--- src/rtl/mips_pkg.sv ---
// Shared MIPS core types: register tags, opcodes, data width and the hazard-tracking stage record.
package mips_pkg;

  localparam int unsigned DATA_32_W = 32;

  typedef logic [4:0] t_instr_register;
  localparam t_instr_register ZERO = 5'd0;

  typedef enum logic [3:0] {
    NEM_NOP = 4'd0,
    NEM_ADD = 4'd1,
    NEM_SUB = 4'd2,
    NEM_LW  = 4'd3,
    NEM_SW  = 4'd4
  } t_instr_pnmen;

  typedef struct packed {
    logic            v;
    t_instr_register rsd;
    t_instr_pnmen    opcode;
    logic            reg_write;
  } t_hzd_stage;

  localparam t_hzd_stage HZD_BUBBLE = '{v: 1'b0, rsd: ZERO, opcode: NEM_NOP, reg_write: 1'b0};

  // A stage may forward only if it really writes a non-zero register.
  function automatic logic hzd_free(input t_hzd_stage s);
    return s.v & s.reg_write & (s.rsd != ZERO);
  endfunction

endpackage

--- src/rtl/mips_sat_counter.sv ---
// Saturating event counter; holds at all-ones until reset.
module mips_sat_counter #(
  parameter int unsigned CNT_W = 16
) (
  input  logic             clk,
  input  logic             rst,
  input  logic             en,
  input  logic             inc,
  output logic [CNT_W-1:0] cnt
);

  always_ff @(posedge clk) begin
    if (rst) begin
      cnt <= '0;
    end else if (en && inc && (cnt != '1)) begin
      cnt <= cnt + CNT_W'(1);
    end
  end

endmodule

--- src/rtl/mips_hzd_pipe.sv ---
// Tracks destination tags and write qualifiers from E down to W+1 for the forwarding unit,
// with decode stall, execute flush, memory-wait freeze and a load-to-use event counter.
module mips_hzd_pipe
  import mips_pkg::*;
#(
  parameter int unsigned CNT_W = 16
) (
  input  logic                 clk,
  input  logic                 rst,
  input  logic                 mem_wait,
  input  logic                 stall_d,
  input  logic                 flush_e,
  input  logic                 valid_d,
  input  t_instr_register      rs1_d,
  input  t_instr_register      rs2_d,
  input  t_instr_register      rsd_d,
  input  t_instr_pnmen         intr_opcode_d,
  input  logic                 reg_write_d,
  input  logic [DATA_32_W-1:0] reg_file_rd_data_1_d,
  input  logic [DATA_32_W-1:0] reg_file_rd_data_2_d,
  input  logic [DATA_32_W-1:0] data_mem_bus_rd_data_m,
  output t_instr_register      rs1_e,
  output t_instr_register      rs2_e,
  output t_instr_register      rsd_e,
  output t_instr_pnmen         intr_opcode_e,
  output logic                 reg_write_e,
  output logic [DATA_32_W-1:0] reg_file_rd_data_1_e,
  output logic [DATA_32_W-1:0] reg_file_rd_data_2_e,
  output t_instr_register      rsd_m,
  output t_instr_register      rsd_w,
  output t_instr_register      rsd_w_plus1,
  output t_instr_pnmen         intr_opcode_m,
  output t_instr_pnmen         intr_opcode_w,
  output t_instr_pnmen         intr_opcode_w_plus1,
  output logic                 reg_write_m,
  output logic                 reg_write_w,
  output logic                 reg_write_hzd_free_m,
  output logic                 reg_write_hzd_free_w,
  output logic                 reg_write_hzd_free_w_plus1,
  output logic [DATA_32_W-1:0] data_mem_bus_rd_data_w,
  output logic [DATA_32_W-1:0] data_mem_bus_rd_data_w_plus1,
  output logic [CNT_W-1:0]     load2use_cnt
);

  t_hzd_stage stage_e_d, stage_e_q, stage_m_q, stage_w_q, stage_wp1_q;
  t_instr_register rs1_e_d, rs2_e_d, rs1_e_q, rs2_e_q;
  logic [DATA_32_W-1:0] rd1_e_d, rd2_e_d, rd1_e_q, rd2_e_q;
  logic [DATA_32_W-1:0] ld_w_q, ld_wp1_q;
  logic free_m_q, free_w_q, free_wp1_q;
  logic e_bubble, load2use;

  always_comb begin
    e_bubble  = flush_e | stall_d | ~valid_d;
    stage_e_d = HZD_BUBBLE;
    rs1_e_d   = ZERO;
    rs2_e_d   = ZERO;
    rd1_e_d   = '0;
    rd2_e_d   = '0;
    if (!e_bubble) begin
      stage_e_d = '{v: 1'b1, rsd: rsd_d, opcode: intr_opcode_d, reg_write: reg_write_d};
      rs1_e_d   = rs1_d;
      rs2_e_d   = rs2_d;
      rd1_e_d   = reg_file_rd_data_1_d;
      rd2_e_d   = reg_file_rd_data_2_d;
    end
  end

  always_ff @(posedge clk) begin
    if (rst) begin
      stage_e_q   <= HZD_BUBBLE;
      stage_m_q   <= HZD_BUBBLE;
      stage_w_q   <= HZD_BUBBLE;
      stage_wp1_q <= HZD_BUBBLE;
      rs1_e_q     <= ZERO;
      rs2_e_q     <= ZERO;
      rd1_e_q     <= '0;
      rd2_e_q     <= '0;
      ld_w_q      <= '0;
      ld_wp1_q    <= '0;
      free_m_q    <= 1'b0;
      free_w_q    <= 1'b0;
      free_wp1_q  <= 1'b0;
    end else if (!mem_wait) begin
      stage_e_q   <= stage_e_d;
      stage_m_q   <= stage_e_q;
      stage_w_q   <= stage_m_q;
      stage_wp1_q <= stage_w_q;
      rs1_e_q     <= rs1_e_d;
      rs2_e_q     <= rs2_e_d;
      rd1_e_q     <= rd1_e_d;
      rd2_e_q     <= rd2_e_d;
      ld_w_q      <= data_mem_bus_rd_data_m;
      ld_wp1_q    <= ld_w_q;
      // Qualifiers are registered so the forwarding unit sees no decode logic in its path.
      free_m_q    <= hzd_free(stage_e_q);
      free_w_q    <= free_m_q;
      free_wp1_q  <= free_w_q;
    end
  end

  // free_m_q already excludes rsd_m == ZERO, so a matching source is never ZERO.
  assign load2use = stage_e_q.v & stage_m_q.v & (stage_m_q.opcode == NEM_LW) & free_m_q &
                    ((rs1_e_q == stage_m_q.rsd) | (rs2_e_q == stage_m_q.rsd));

  mips_sat_counter #(
    .CNT_W(CNT_W)
  ) u_load2use_cnt (
    .clk(clk),
    .rst(rst),
    .en (~mem_wait),
    .inc(load2use),
    .cnt(load2use_cnt)
  );

  assign rs1_e                        = rs1_e_q;
  assign rs2_e                        = rs2_e_q;
  assign rsd_e                        = stage_e_q.rsd;
  assign intr_opcode_e                = stage_e_q.opcode;
  assign reg_write_e                  = stage_e_q.reg_write;
  assign reg_file_rd_data_1_e         = rd1_e_q;
  assign reg_file_rd_data_2_e         = rd2_e_q;
  assign rsd_m                        = stage_m_q.rsd;
  assign rsd_w                        = stage_w_q.rsd;
  assign rsd_w_plus1                  = stage_wp1_q.rsd;
  assign intr_opcode_m                = stage_m_q.opcode;
  assign intr_opcode_w                = stage_w_q.opcode;
  assign intr_opcode_w_plus1          = stage_wp1_q.opcode;
  assign reg_write_m                  = stage_m_q.reg_write & stage_m_q.v;
  assign reg_write_w                  = stage_w_q.reg_write & stage_w_q.v;
  assign reg_write_hzd_free_m         = free_m_q;
  assign reg_write_hzd_free_w         = free_w_q;
  assign reg_write_hzd_free_w_plus1   = free_wp1_q;
  assign data_mem_bus_rd_data_w       = ld_w_q;
  assign data_mem_bus_rd_data_w_plus1 = ld_wp1_q;

endmodule
--- config.mk ---
export PLATFORM = asap7
export DESIGN_NAME = mips_hzd_pipe
export DESIGN_NICKNAME = d
export VERILOG_FILES = /design/src/rtl/mips_pkg.sv /design/src/rtl/mips_sat_counter.sv /design/src/rtl/mips_hzd_pipe.sv
export SDC_FILE = /design/constraint.sdc
export NUM_CORES = 1
export LEC_CHECK = 0
export BUFFER_PORTS_ARGS = -buffer_cell BUFx4_ASAP7_75t_R
export CAP_MARGIN = 20
export CORE_ASPECT_RATIO = 1.2
export CORE_UTILIZATION = 54
export CORNER = BC
export CTS_BUF_LIST = BUFx8_ASAP7_75t_R
export DETAILED_ROUTE_END_ITERATION = 6
export PLACE_DENSITY = 0.8
export SLEW_MARGIN = 10
export SYNTH_ARGS = -nofsm -noshare
export SYNTH_HDL_FRONTEND = slang
export SYNTH_HIERARCHICAL = 1
export SYNTH_MINIMUM_KEEP_SIZE = 0
export SYNTH_SLANG_ARGS = --single-unit
--- constraint.sdc ---
# times in ps, capacitances in fF
create_clock -name clk -period 315 [get_ports clk]
set_input_delay 47.25 -clock clk [delete_from_list [all_inputs] [get_ports clk]]
set_output_delay 47.25 -clock clk [all_outputs]
set_load 1 [all_outputs]
--- asap7_excerpts/config.mk ---
# Excerpt of asap7/config.mk
# The design's config.mk overrides what is set with ?=.
export DONT_USE_CELLS          = *x1p*_ASAP7* *xp*_ASAP7*
export DONT_USE_CELLS          += SDF* ICG*
export IO_PLACER_H             ?= M4
export IO_PLACER_V             ?= M5
export MIN_ROUTING_LAYER       ?= M2
export MIN_CLK_ROUTING_LAYER   ?= M4
export MAX_ROUTING_LAYER       ?= M7
--- asap7_excerpts/tech.lef ---
# Excerpt of asap7/lef/asap7_tech_1x_201209.lef
LAYER M2
  TYPE ROUTING ;
  DIRECTION HORIZONTAL ;
  WIDTH 0.018 ;
  PITCH 0.045 0.036 ;
END M2
LAYER M3
  TYPE ROUTING ;
  DIRECTION VERTICAL ;
  PITCH 0.036 ;
  WIDTH 0.018 ;
END M3
LAYER M4
  TYPE ROUTING ;
  DIRECTION HORIZONTAL ;
  PITCH 0.048 ;
  WIDTH 0.024 ;
END M4
LAYER M5
  TYPE ROUTING ;
  DIRECTION VERTICAL ;
  PITCH 0.048 ;
  WIDTH 0.024 ;
END M5
LAYER M6
  TYPE ROUTING ;
  DIRECTION HORIZONTAL ;
  PITCH 0.064 ;
  WIDTH 0.032 ;
END M6
LAYER M7
  TYPE ROUTING ;
  DIRECTION VERTICAL ;
  PITCH 0.064 ;
  WIDTH 0.032 ;
  TYPE ROUTING ;
  DIRECTION VERTICAL ;
END M7
# Excerpt of asap7/lef/asap7sc7p5t_28_R_1x_220121a.lef
SITE asap7sc7p5t
  CLASS CORE ;
  SIZE 0.054 BY 0.270 ;
END asap7sc7p5t
--- asap7_excerpts/setRC.tcl ---
# Excerpt of asap7/setRC.tcl
# Resistance in kohm and capacitance in fF, per um of wire. Final timing uses extracted values instead.
set_layer_rc -layer M2 -resistance 4.62311E-02 -capacitance 1.84542E-01
set_layer_rc -layer M3 -resistance 3.63251E-02 -capacitance 1.53955E-01
set_layer_rc -layer M4 -resistance 2.03083E-02 -capacitance 1.89434E-01
set_layer_rc -layer M5 -resistance 1.93005E-02 -capacitance 1.71593E-01
set_layer_rc -layer M6 -resistance 1.18619E-02 -capacitance 1.76146E-01
set_layer_rc -layer M7 -resistance 1.25311E-02 -capacitance 1.47030E-01
set_wire_rc -signal -resistance 3.23151E-02 -capacitance 1.73323E-01
set_wire_rc -clock -resistance 5.13971E-02 -capacitance 1.44549E-01
--- asap7_excerpts/cells.lib ---
/* Parts of the Liberty data used for synthesis and timing (excerpt, values as in the source).
   Cells: for some kinds of gate, the type with the most total area after synthesis. It also covers
   part of the worst setup path after synthesis. Delay tables are given for some arcs of that path,
   cut to the rows and columns near its slews and loads. The other tables are samples, cut to their
   first index points. All files have the units and conditions of the first. Everything else is left
   out. */
/* asap7/lib/NLDM/asap7sc7p5t_AO_RVT_FF_nldm_211120.lib.gz */
library (asap7sc7p5t_AO_RVT_FF_nldm_211120) {
  delay_model : table_lookup;
  capacitive_load_unit (1,ff);
  leakage_power_unit : "1pW";
  time_unit : "1ps";
  voltage_unit : "1V";
  input_threshold_pct_fall : 50;
  input_threshold_pct_rise : 50;
  nom_temperature : 0;
  nom_voltage : 0.77;
  output_threshold_pct_fall : 50;
  output_threshold_pct_rise : 50;
  slew_lower_threshold_pct_fall : 10;
  slew_lower_threshold_pct_rise : 10;
  slew_upper_threshold_pct_fall : 90;
  slew_upper_threshold_pct_rise : 90;
  operating_conditions (PVT_0P77V_0C) {
    process : 1;
    temperature : 0;
    voltage : 0.77;
  }
  lu_table_template (delay_template_7x7_x1) {
    variable_1 : input_net_transition;
    variable_2 : total_output_net_capacitance;
  }
  cell (AOI211x1_ASAP7_75t_R) {
    area : 0.17496;
    pin (Y) {
      direction : output;
      function : "(!A1 * !B * !C) + (!A2 * !B * !C)";
      timing () {
        related_pin : "A2";
        timing_sense : negative_unate;
        timing_type : combinational;
        cell_rise (delay_template_7x7_x1) {
          index_1 ("5, 10, 20");
          index_2 ("0.72, 1.44, 2.88");
          values ( \
            "9.44511, 12.2701, 17.7861", \
            "10.3902, 13.2441, 18.8018", \
            "11.7207, 14.8588, 20.5633" \
          );
        }
      }
    }
    pin (A1) {
      direction : input;
      capacitance : 0.91577;
      rise_capacitance : 0.9071;
      fall_capacitance : 0.91577;
    }
    pin (A2) {
      direction : input;
      capacitance : 0.997;
      rise_capacitance : 0.981187;
      fall_capacitance : 0.997;
    }
    pin (B) {
      direction : input;
      capacitance : 0.975073;
      rise_capacitance : 0.958762;
      fall_capacitance : 0.975073;
    }
    pin (C) {
      direction : input;
      capacitance : 1.05968;
      rise_capacitance : 1.05968;
      fall_capacitance : 1.05803;
    }
  }
}
/* asap7/lib/NLDM/asap7sc7p5t_INVBUF_RVT_FF_nldm_220122.lib.gz */
library (asap7sc7p5t_INVBUF_RVT_FF_nldm_211120) {
  cell (INVx1_ASAP7_75t_R) {
    area : 0.04374;
    leakage_power () {
      value : 32.6162;
    }
    pin (Y) {
      direction : output;
      function : "!A";
    }
    pin (A) {
      direction : input;
      capacitance : 0.683716;
      rise_capacitance : 0.683678;
      fall_capacitance : 0.683716;
    }
  }
}
/* asap7/lib/NLDM/asap7sc7p5t_OA_RVT_FF_nldm_211120.lib.gz */
library (asap7sc7p5t_OA_RVT_FF_nldm_211120) {
  cell (OA211x2_ASAP7_75t_R) {
    area : 0.11664;
    leakage_power () {
      value : 109.87;
    }
    pin (Y) {
      direction : output;
      function : "(A1 * B * C) + (A2 * B * C)";
    }
    pin (A1) {
      direction : input;
      capacitance : 0.541166;
      rise_capacitance : 0.536639;
      fall_capacitance : 0.541166;
    }
    pin (A2) {
      direction : input;
      capacitance : 0.570419;
      rise_capacitance : 0.570067;
      fall_capacitance : 0.570419;
    }
    pin (B) {
      direction : input;
      capacitance : 0.437017;
      rise_capacitance : 0.437017;
      fall_capacitance : 0.430291;
    }
    pin (C) {
      direction : input;
      capacitance : 0.447261;
      rise_capacitance : 0.447261;
      fall_capacitance : 0.439142;
    }
  }
}
/* asap7/lib/NLDM/asap7sc7p5t_SIMPLE_RVT_FF_nldm_211120.lib.gz */
library (asap7sc7p5t_SIMPLE_RVT_FF_nldm_250407) {
  lu_table_template (delay_template_7x7) {
    variable_1 : input_net_transition;
    variable_2 : total_output_net_capacitance;
  }
  cell (AND2x4_ASAP7_75t_R) {
    area : 0.1458;
    cell_leakage_power : 182.783;
    leakage_power () {
      value : 182.783;
    }
    pin (Y) {
      direction : output;
      function : "(A * B)";
    }
    pin (A) {
      direction : input;
      capacitance : 1.12829;
      rise_capacitance : 1.12829;
      fall_capacitance : 1.10568;
    }
    pin (B) {
      direction : input;
      capacitance : 1.0873;
      rise_capacitance : 1.08537;
      fall_capacitance : 1.0873;
    }
  }
  cell (AND5x1_ASAP7_75t_R) {
    area : 0.11664;
    pin (Y) {
      direction : output;
      function : "(A * B * C * D * E)";
      timing () {
        related_pin : "D";
        timing_sense : positive_unate;
        timing_type : combinational;
        cell_rise (delay_template_7x7) {
          index_1 ("5, 10, 20");
          index_2 ("5.76, 11.52");
          values ( \
            "42.9185, 58.836", \
            "43.6827, 59.6158", \
            "45.0067, 60.9195" \
          );
        }
      }
    }
    pin (A) {
      direction : input;
      capacitance : 0.565781;
      rise_capacitance : 0.563914;
      fall_capacitance : 0.565781;
    }
    pin (B) {
      direction : input;
      capacitance : 0.521039;
      rise_capacitance : 0.521039;
      fall_capacitance : 0.510908;
    }
    pin (C) {
      direction : input;
      capacitance : 0.519626;
      rise_capacitance : 0.519626;
      fall_capacitance : 0.508592;
    }
    pin (D) {
      direction : input;
      capacitance : 0.519304;
      rise_capacitance : 0.519304;
      fall_capacitance : 0.507665;
    }
    pin (E) {
      direction : input;
      capacitance : 0.560405;
      rise_capacitance : 0.560405;
      fall_capacitance : 0.547897;
    }
  }
  cell (NAND2x1_ASAP7_75t_R) {
    area : 0.08748;
    pin (Y) {
      direction : output;
      function : "(!A) + (!B)";
      timing () {
        related_pin : "B";
        timing_sense : negative_unate;
        timing_type : combinational;
        cell_fall (delay_template_7x7) {
          index_1 ("5, 10, 20, 40");
          index_2 ("2.88, 5.76");
          values ( \
            "9.56679, 15.401", \
            "11.0664, 16.9149", \
            "13.8238, 19.9753", \
            "17.3905, 25.3686" \
          );
        }
      }
    }
    pin (A) {
      direction : input;
      capacitance : 1.07898;
      rise_capacitance : 1.07898;
      fall_capacitance : 1.04531;
    }
    pin (B) {
      direction : input;
      capacitance : 1.08055;
      rise_capacitance : 1.07894;
      fall_capacitance : 1.08055;
    }
  }
  cell (OR4x1_ASAP7_75t_R) {
    area : 0.10206;
    pin (Y) {
      direction : output;
      function : "(A) + (B) + (C) + (D)";
      timing () {
        related_pin : "D";
        timing_sense : positive_unate;
        timing_type : combinational;
        cell_fall (delay_template_7x7) {
          index_1 ("20, 40");
          index_2 ("1.44, 2.88");
          values ( \
            "30.6621, 35.3639", \
            "33.0999, 37.8695" \
          );
        }
      }
    }
    pin (A) {
      direction : input;
      capacitance : 0.65693;
      rise_capacitance : 0.65693;
      fall_capacitance : 0.65538;
    }
    pin (B) {
      direction : input;
      capacitance : 0.613645;
      rise_capacitance : 0.602144;
      fall_capacitance : 0.613645;
    }
    pin (C) {
      direction : input;
      capacitance : 0.612334;
      rise_capacitance : 0.599666;
      fall_capacitance : 0.612334;
    }
    pin (D) {
      direction : input;
      capacitance : 0.630443;
      rise_capacitance : 0.61667;
      fall_capacitance : 0.630443;
    }
  }
  cell (OR5x1_ASAP7_75t_R) {
    area : 0.11664;
    pin (Y) {
      direction : output;
      function : "(A) + (B) + (C) + (D) + (E)";
      timing () {
        related_pin : "E";
        timing_sense : positive_unate;
        timing_type : combinational;
        cell_fall (delay_template_7x7) {
          index_1 ("5, 10, 20");
          index_2 ("0.72, 1.44, 2.88");
          values ( \
            "31.5083, 34.6834, 39.835", \
            "32.3439, 35.5111, 40.6736", \
            "33.7983, 36.968, 42.1233" \
          );
        }
      }
    }
    pin (A) {
      direction : input;
      capacitance : 0.56734;
      rise_capacitance : 0.56734;
      fall_capacitance : 0.565436;
    }
    pin (B) {
      direction : input;
      capacitance : 0.522478;
      rise_capacitance : 0.511084;
      fall_capacitance : 0.522478;
    }
    pin (C) {
      direction : input;
      capacitance : 0.520474;
      rise_capacitance : 0.508527;
      fall_capacitance : 0.520474;
    }
    pin (D) {
      direction : input;
      capacitance : 0.52088;
      rise_capacitance : 0.508005;
      fall_capacitance : 0.52088;
    }
    pin (E) {
      direction : input;
      capacitance : 0.561649;
      rise_capacitance : 0.547954;
      fall_capacitance : 0.561649;
    }
  }
  cell (XOR2x2_ASAP7_75t_R) {
    area : 0.16038;
    pin (Y) {
      direction : output;
      function : "(A * !B) + (!A * B)";
      timing () {
        related_pin : "A";
        timing_sense : non_unate;
        timing_type : combinational;
        cell_fall (delay_template_7x7) {
          index_1 ("20, 40, 80");
          index_2 ("1.44, 2.88");
          values ( \
            "23.4707, 26.0325", \
            "28.8609, 31.5017", \
            "36.4853, 39.239" \
          );
        }
      }
    }
    pin (A) {
      direction : input;
      capacitance : 0.995826;
      rise_capacitance : 0.918719;
      fall_capacitance : 0.995826;
    }
    pin (B) {
      direction : input;
      capacitance : 1.08174;
      rise_capacitance : 1.08174;
      fall_capacitance : 1.0752;
    }
  }
}
/* asap7/lib/NLDM/asap7sc7p5t_SEQ_RVT_FF_nldm_220123.lib */
library (asap7sc7p5t_SEQ_RVT_FF_nldm_220123) {
  lu_table_template (delay_template_7x7) {
    variable_1 : input_net_transition;
    variable_2 : total_output_net_capacitance;
  }
  power_lut_template (passive_power_template_7x1) {
    variable_1 : input_transition_time;
  }
  cell (DFFHQNx1_ASAP7_75t_R) {
    area : 0.2916;
    leakage_power () {
      value : 150.698;
    }
    pin (QN) {
      direction : output;
      function : "IQN";
      timing () {
        related_pin : "CLK";
        timing_sense : non_unate;
        timing_type : rising_edge;
        cell_rise (delay_template_7x7) {
          index_1 ("5, 10");
          index_2 ("1.44, 2.88, 5.76");
          values ( \
            "37.0862, 42.5329, 51.6495", \
            "38.6193, 44.0722, 53.2093" \
          );
        }
      }
    }
    pin (CLK) {
      direction : input;
      capacitance : 0.52201;
      rise_capacitance : 0.517449;
      fall_capacitance : 0.52201;
      internal_power () {
        when : "(!D * !QN)";
        fall_power (passive_power_template_7x1) {
          index_1 ("5, 10");
          values ( \
            "0.729938, 0.724046" \
          );
        }
      }
    }
    pin (D) {
      direction : input;
      capacitance : 0.62135;
      rise_capacitance : 0.62135;
      fall_capacitance : 0.619256;
    }
    ff (IQN,IQNN) {
      clocked_on : "CLK";
      next_state : "!D";
    }
  }
}
# Cells and area after synthesis, for the excerpt's cell types
[synth_cells_by_type]
columns = ["cell", "n", "area_um2"]
rows = [
  ["DFFHQNx1", 199, 58.028],
  ["OA211x2", 98, 11.431],
  ["INVx1", 200, 8.748],
  ["AND2x4", 50, 7.290],
  ["NAND2x1", 69, 6.036],
  ["XOR2x2", 10, 1.604],
  ["OR4x1", 7, 0.714],
  ["AOI211x1", 4, 0.700],
  ["OR5x1", 4, 0.467],
  ["AND5x1", 2, 0.233],
  ["types not in the excerpt (25)", 301, 31.755],
  ["total", 944, 127.006],
]

# Worst setup path after synthesis, arc by arc
# OpenSTA, ideal clock, no wires.
[synth_launch]
kind = "reg2reg"
launch_clk_at_ps = 0.0
[synth_arcs]
columns = ["cell", "arc", "edge_in_out", "input_slew_ps", "output_load_fF", "arc_delay_ps"]
rows = [
  ["DFFHQNx1", "CLK -> QN", "rise -> rise", 0.0, 3.60, 43.3],
  ["XOR2x2", "A -> Y", "rise -> fall", 29.9, 0.56, 24.6],
  ["OR5x1", "E -> Y", "fall -> fall", 6.8, 1.05, 33.2],
  ["NAND2x1", "A -> Y", "fall -> rise", 13.1, 0.52, 9.7],
  ["AND5x1", "D -> Y", "rise -> rise", 10.0, 1.66, 32.3],
  ["NAND2x1", "B -> Y", "rise -> fall", 17.7, 4.02, 15.6],
  ["OR4x1", "D -> Y", "fall -> fall", 22.5, 1.79, 32.1],
  ["OR5x1", "E -> Y", "fall -> fall", 15.4, 1.60, 36.9],
  ["AOI211x1", "A2 -> Y", "fall -> rise", 16.4, 0.62, 10.8],
]
[synth_path_end]
arrival_ps = 238.5
t_required_ps = 300.9
path_slack_ps = 62.4

==> reports/metrics.csv <==
stage;metric;value;unit
run_status;outcome;completed;
detailed_routing;antenna_left;0;
clock_tree;cts_resized;0;
worst_setup_path;endpoint_kind;register;
layout;layout_common_cells;BUFx4 (317), INVx1 (200), DFFHQNx1 (199);
sta;period_minus_slack;270;ps
placement;dp_hpwl;2010;µm
worst_setup_path;required;352;ps
yosys;yosysSeqAreaShare;45.7;%
layout;finalNetCount;1325;
layout;n_antenna_cell;0;
clock_tree;ctsHtreeMaxLevel;4;
placement;dp.cells;1306;
worst_hold_path;hold_path.class;in -> reg;
floorplanning;fp.dieW;16.0;µm
clock_tree;cts_setup_buffers;0;
pwr;leakage;0.109;µW
layout;area_growth;27.2;%
pwr;irDropWorstVdd;0.00440;V
yosys;synth_seq_cells;199;
clock_tree;clockBufferDepth;2;
global_routing;grt_pass1_wl;4100;µm
worst_setup_path;cp_slowest_cell;DFFHQNx1;
detailed_routing;wirelength;2640;µm
worst_setup_path;cpPeakStageDelay;49;ps
floorplanning;placementRows;61;
worst_setup_path;worst-setup-path-type;reg -> reg;
clock_tree;cts_buffers;17;
yosys;synth_nets;1066;
global_routing;grt_max_degree;100;
detailed_routing;drt-vias-per-instance;6.46;
sta;setup_viol;0;
worst_setup_path;worstPathCellList;XOR2x2 -> OR5x1 -> NAND2x1 -> AND5x1 -> NAND2x1 -> OR4x1 -> OR5x1 -> AOI211x1;
yosys;synth_cell_type_count;35;
worst_setup_path;cp-endpoint;u_load2use_cnt/cnt[11];
layout;drive_gt1_share;53.9;%
layout;instances_no_fill;1337;
clock_tree;cts_tree;done;
clock_tree;path_clk_slew;18;ps
sta;rsz0062_at_grt;false;
worst_hold_path;hold_depth;2;
worst_setup_path;rr_worst_depth;8;
sta;max_freq;3700;MHz
flow_run;max_cap_viol_count;0;
yosys;yosys_warnings;33;
placement;portBuffers;317;
floorplanning;dieHeight;18.8;µm
worst_setup_path;rr_startpoint;rsd_m[1];
floorplanning;coreArea;229;µm²
clock_tree;root_buffer;BUFx8;
sta;drv_slew;0;
yosys;synthCells;944;
yosys;synthAdderAreaFrac;0;%
detailed_routing;drt_iter0_drc;235;
worst_setup_path;critPathLaunch;rsd_m[1];
floorplanning;die-area;301;µm²
sta;tns;0;ps
worst_setup_path;worstReg2RegEnd;u_load2use_cnt/cnt[11];
clock_tree;cts_hold_buf;0;
floorplanning;start_util;55.3;%
sta;fin_worst_skew;4.58;ps
yosys;synthXorXnorAreaFrac;1.26;%
placement;place_congestion;0.582;
clock_tree;clock_sinks;199;
worst_setup_path;critPathLaunchType;register;
sta;period_share;85.7;%
sta;tightestPinTransition;176;ps
yosys;synth_comb_area_leader;compound AO/OA/AOI/OAI gates;
global_routing;first_global_vias;8296;
pwr;power_density;12000;nW/µm²
floorplanning;ioPinCount;318;
detailed_routing;drcViolationCount;0;
worst_setup_path;arrival;307;ps
yosys;synth-compound-area-share;20.4;%
yosys;yosys-top-cells-area;DFFHQNx1 (46%), OA211x2 (9.0%), INVx1 (6.9%), AND2x4 (5.7%), AO22x2 (5.7%);
sta;relSlewSlack;44.8;%
sta;hold_viol;0;
detailed_routing;vias;8641;
layout;layout_commonest_cell;BUFx4;
global_routing;gr-total-overflow;0;
yosys;synth-simple-area-share;19.6;%
yosys;synth_top_cell_area_share;45.7;%
yosys;avgSynthCellArea;0.135;µm²
yosys;yosys.area.top_type;DFFHQNx1;
detailed_routing;first_pass_iters;4;
detailed_routing;avgRoutedWirePerCell;1.97;µm
clock_tree;clkLatencyLatePin;50;ps
global_routing;grtUsageTotal;10.5;%
yosys;syn-cell-area;127;µm²
worst_setup_path;critical_path.max_fanout;5;
worst_setup_path;reg2reg_slack;45;ps
critical path, delay by kind of cell (launching register included):
family	cells	cell delay (ps)
XOR/XNOR	1	26
AO/OA/AOI/OAI	1	11
flip-flops	1	49
AND/OR/NAND/NOR	6	170
registers in the layout, indices dropped and copies added, names as in the netlist, 2 cells and up:
name / count
data_mem_bus_rd_data_w: 32
data_mem_bus_rd_data_w_plus1: 32
intr_opcode_e: 4
intr_opcode_m: 4
intr_opcode_w: 4
intr_opcode_w_plus1: 4
reg_file_rd_data_1_e: 32
reg_file_rd_data_2_e: 32
rs1_e: 5
rs2_e: 5
rsd_e: 5
rsd_m: 5
rsd_w: 5
rsd_w_plus1: 5
stage_m_q: 2
stage_w_q: 2
u_load2use_cnt/cnt: 16
cell type report:
type / instances / area (µm²)
multi-input cells: 454 / 52.4
inverters: 202 / 8.91
clock buffers: 17 / 2.97
flip-flops and latches: 199 / 58.0
clock inverters: 14 / 2.04
fillers: 1211 / 67.9
repair buffers: 329 / 33.6
well taps: 122 / 3.56
cells in the mapped netlist (all sizes together):
master,instances
BUF,89
INV,202
OA21,2
OR4,10
AOI21,2
AND3,12
DFFHQN,199
NAND3,1
AOI211,4
OA211,98
AO22,84
AND2,87
OR2,35
NOR3,3
OR5,4
AO21,9
AND5,2
NAND2,69
AND4,4
XOR2,10
OR3,5
OAI21,1
AO31,3
NOR2,9
metal layers:
metal	wire length (µm)	part of all wire (%)	vias to the layer above	global-route usage, %
M7	0	0	-	0
M6	0	0	0	0
M5	240	9.1	0	5.46
M4	228	8.6	221	4.24
M3	1220	46	482	20.9
M2	947	36	4411	21.2
M1	-	-	3527	-
power by group:
group	total, µW	internal (µW)	switching, µW
sequential	1010	990	20.0
combinational	279	173	107
clock	656	279	377
total	1950	1440	504
metrics by stage:
| stage | instance area [µm²] | utilization, % | worst slack [ps] | hold WS, ps | total power, µW |
|---|---|---|---|---|---|
| after detailed placement | 157 | 68.2 | 45.8 | 37.3 | 1320 |
| after floorplan | 127 | - | 62.4 | 35.7 | 1200 |
| after CTS | 162 | 70.4 | 44.7 | 14.1 | 1960 |
| after global routing | 162 | 70.4 | 38.0 | 12.8 | 1990 |
| after global placement | 157 | 68.2 | 50.0 | 36.9 | 1320 |
| final | 162 | 70.4 | 44.9 | 16.4 | 1950 |
cell families after synthesis:
group,Yosys count
AOI/OAI and AO/OA,203
xor gates and xnor gates,10
buffers and inverters,291
DFF,199
and+or+nand+nor,241
how the worst min path moves through the flow:
stage	from	endpoint	slack (ps)
floorplan	u_load2use_cnt/cnt[15]	u_load2use_cnt/cnt[15]	36
global placement	u_load2use_cnt/cnt[15]	u_load2use_cnt/cnt[15]	37
detailed placement	u_load2use_cnt/cnt[15]	u_load2use_cnt/cnt[15]	37
CTS	rst	u_load2use_cnt/cnt[15]	14
global route	rst	u_load2use_cnt/cnt[15]	13
finish	rst	u_load2use_cnt/cnt[15]	16
No activity file was read; power rests on OpenSTA's default activity.
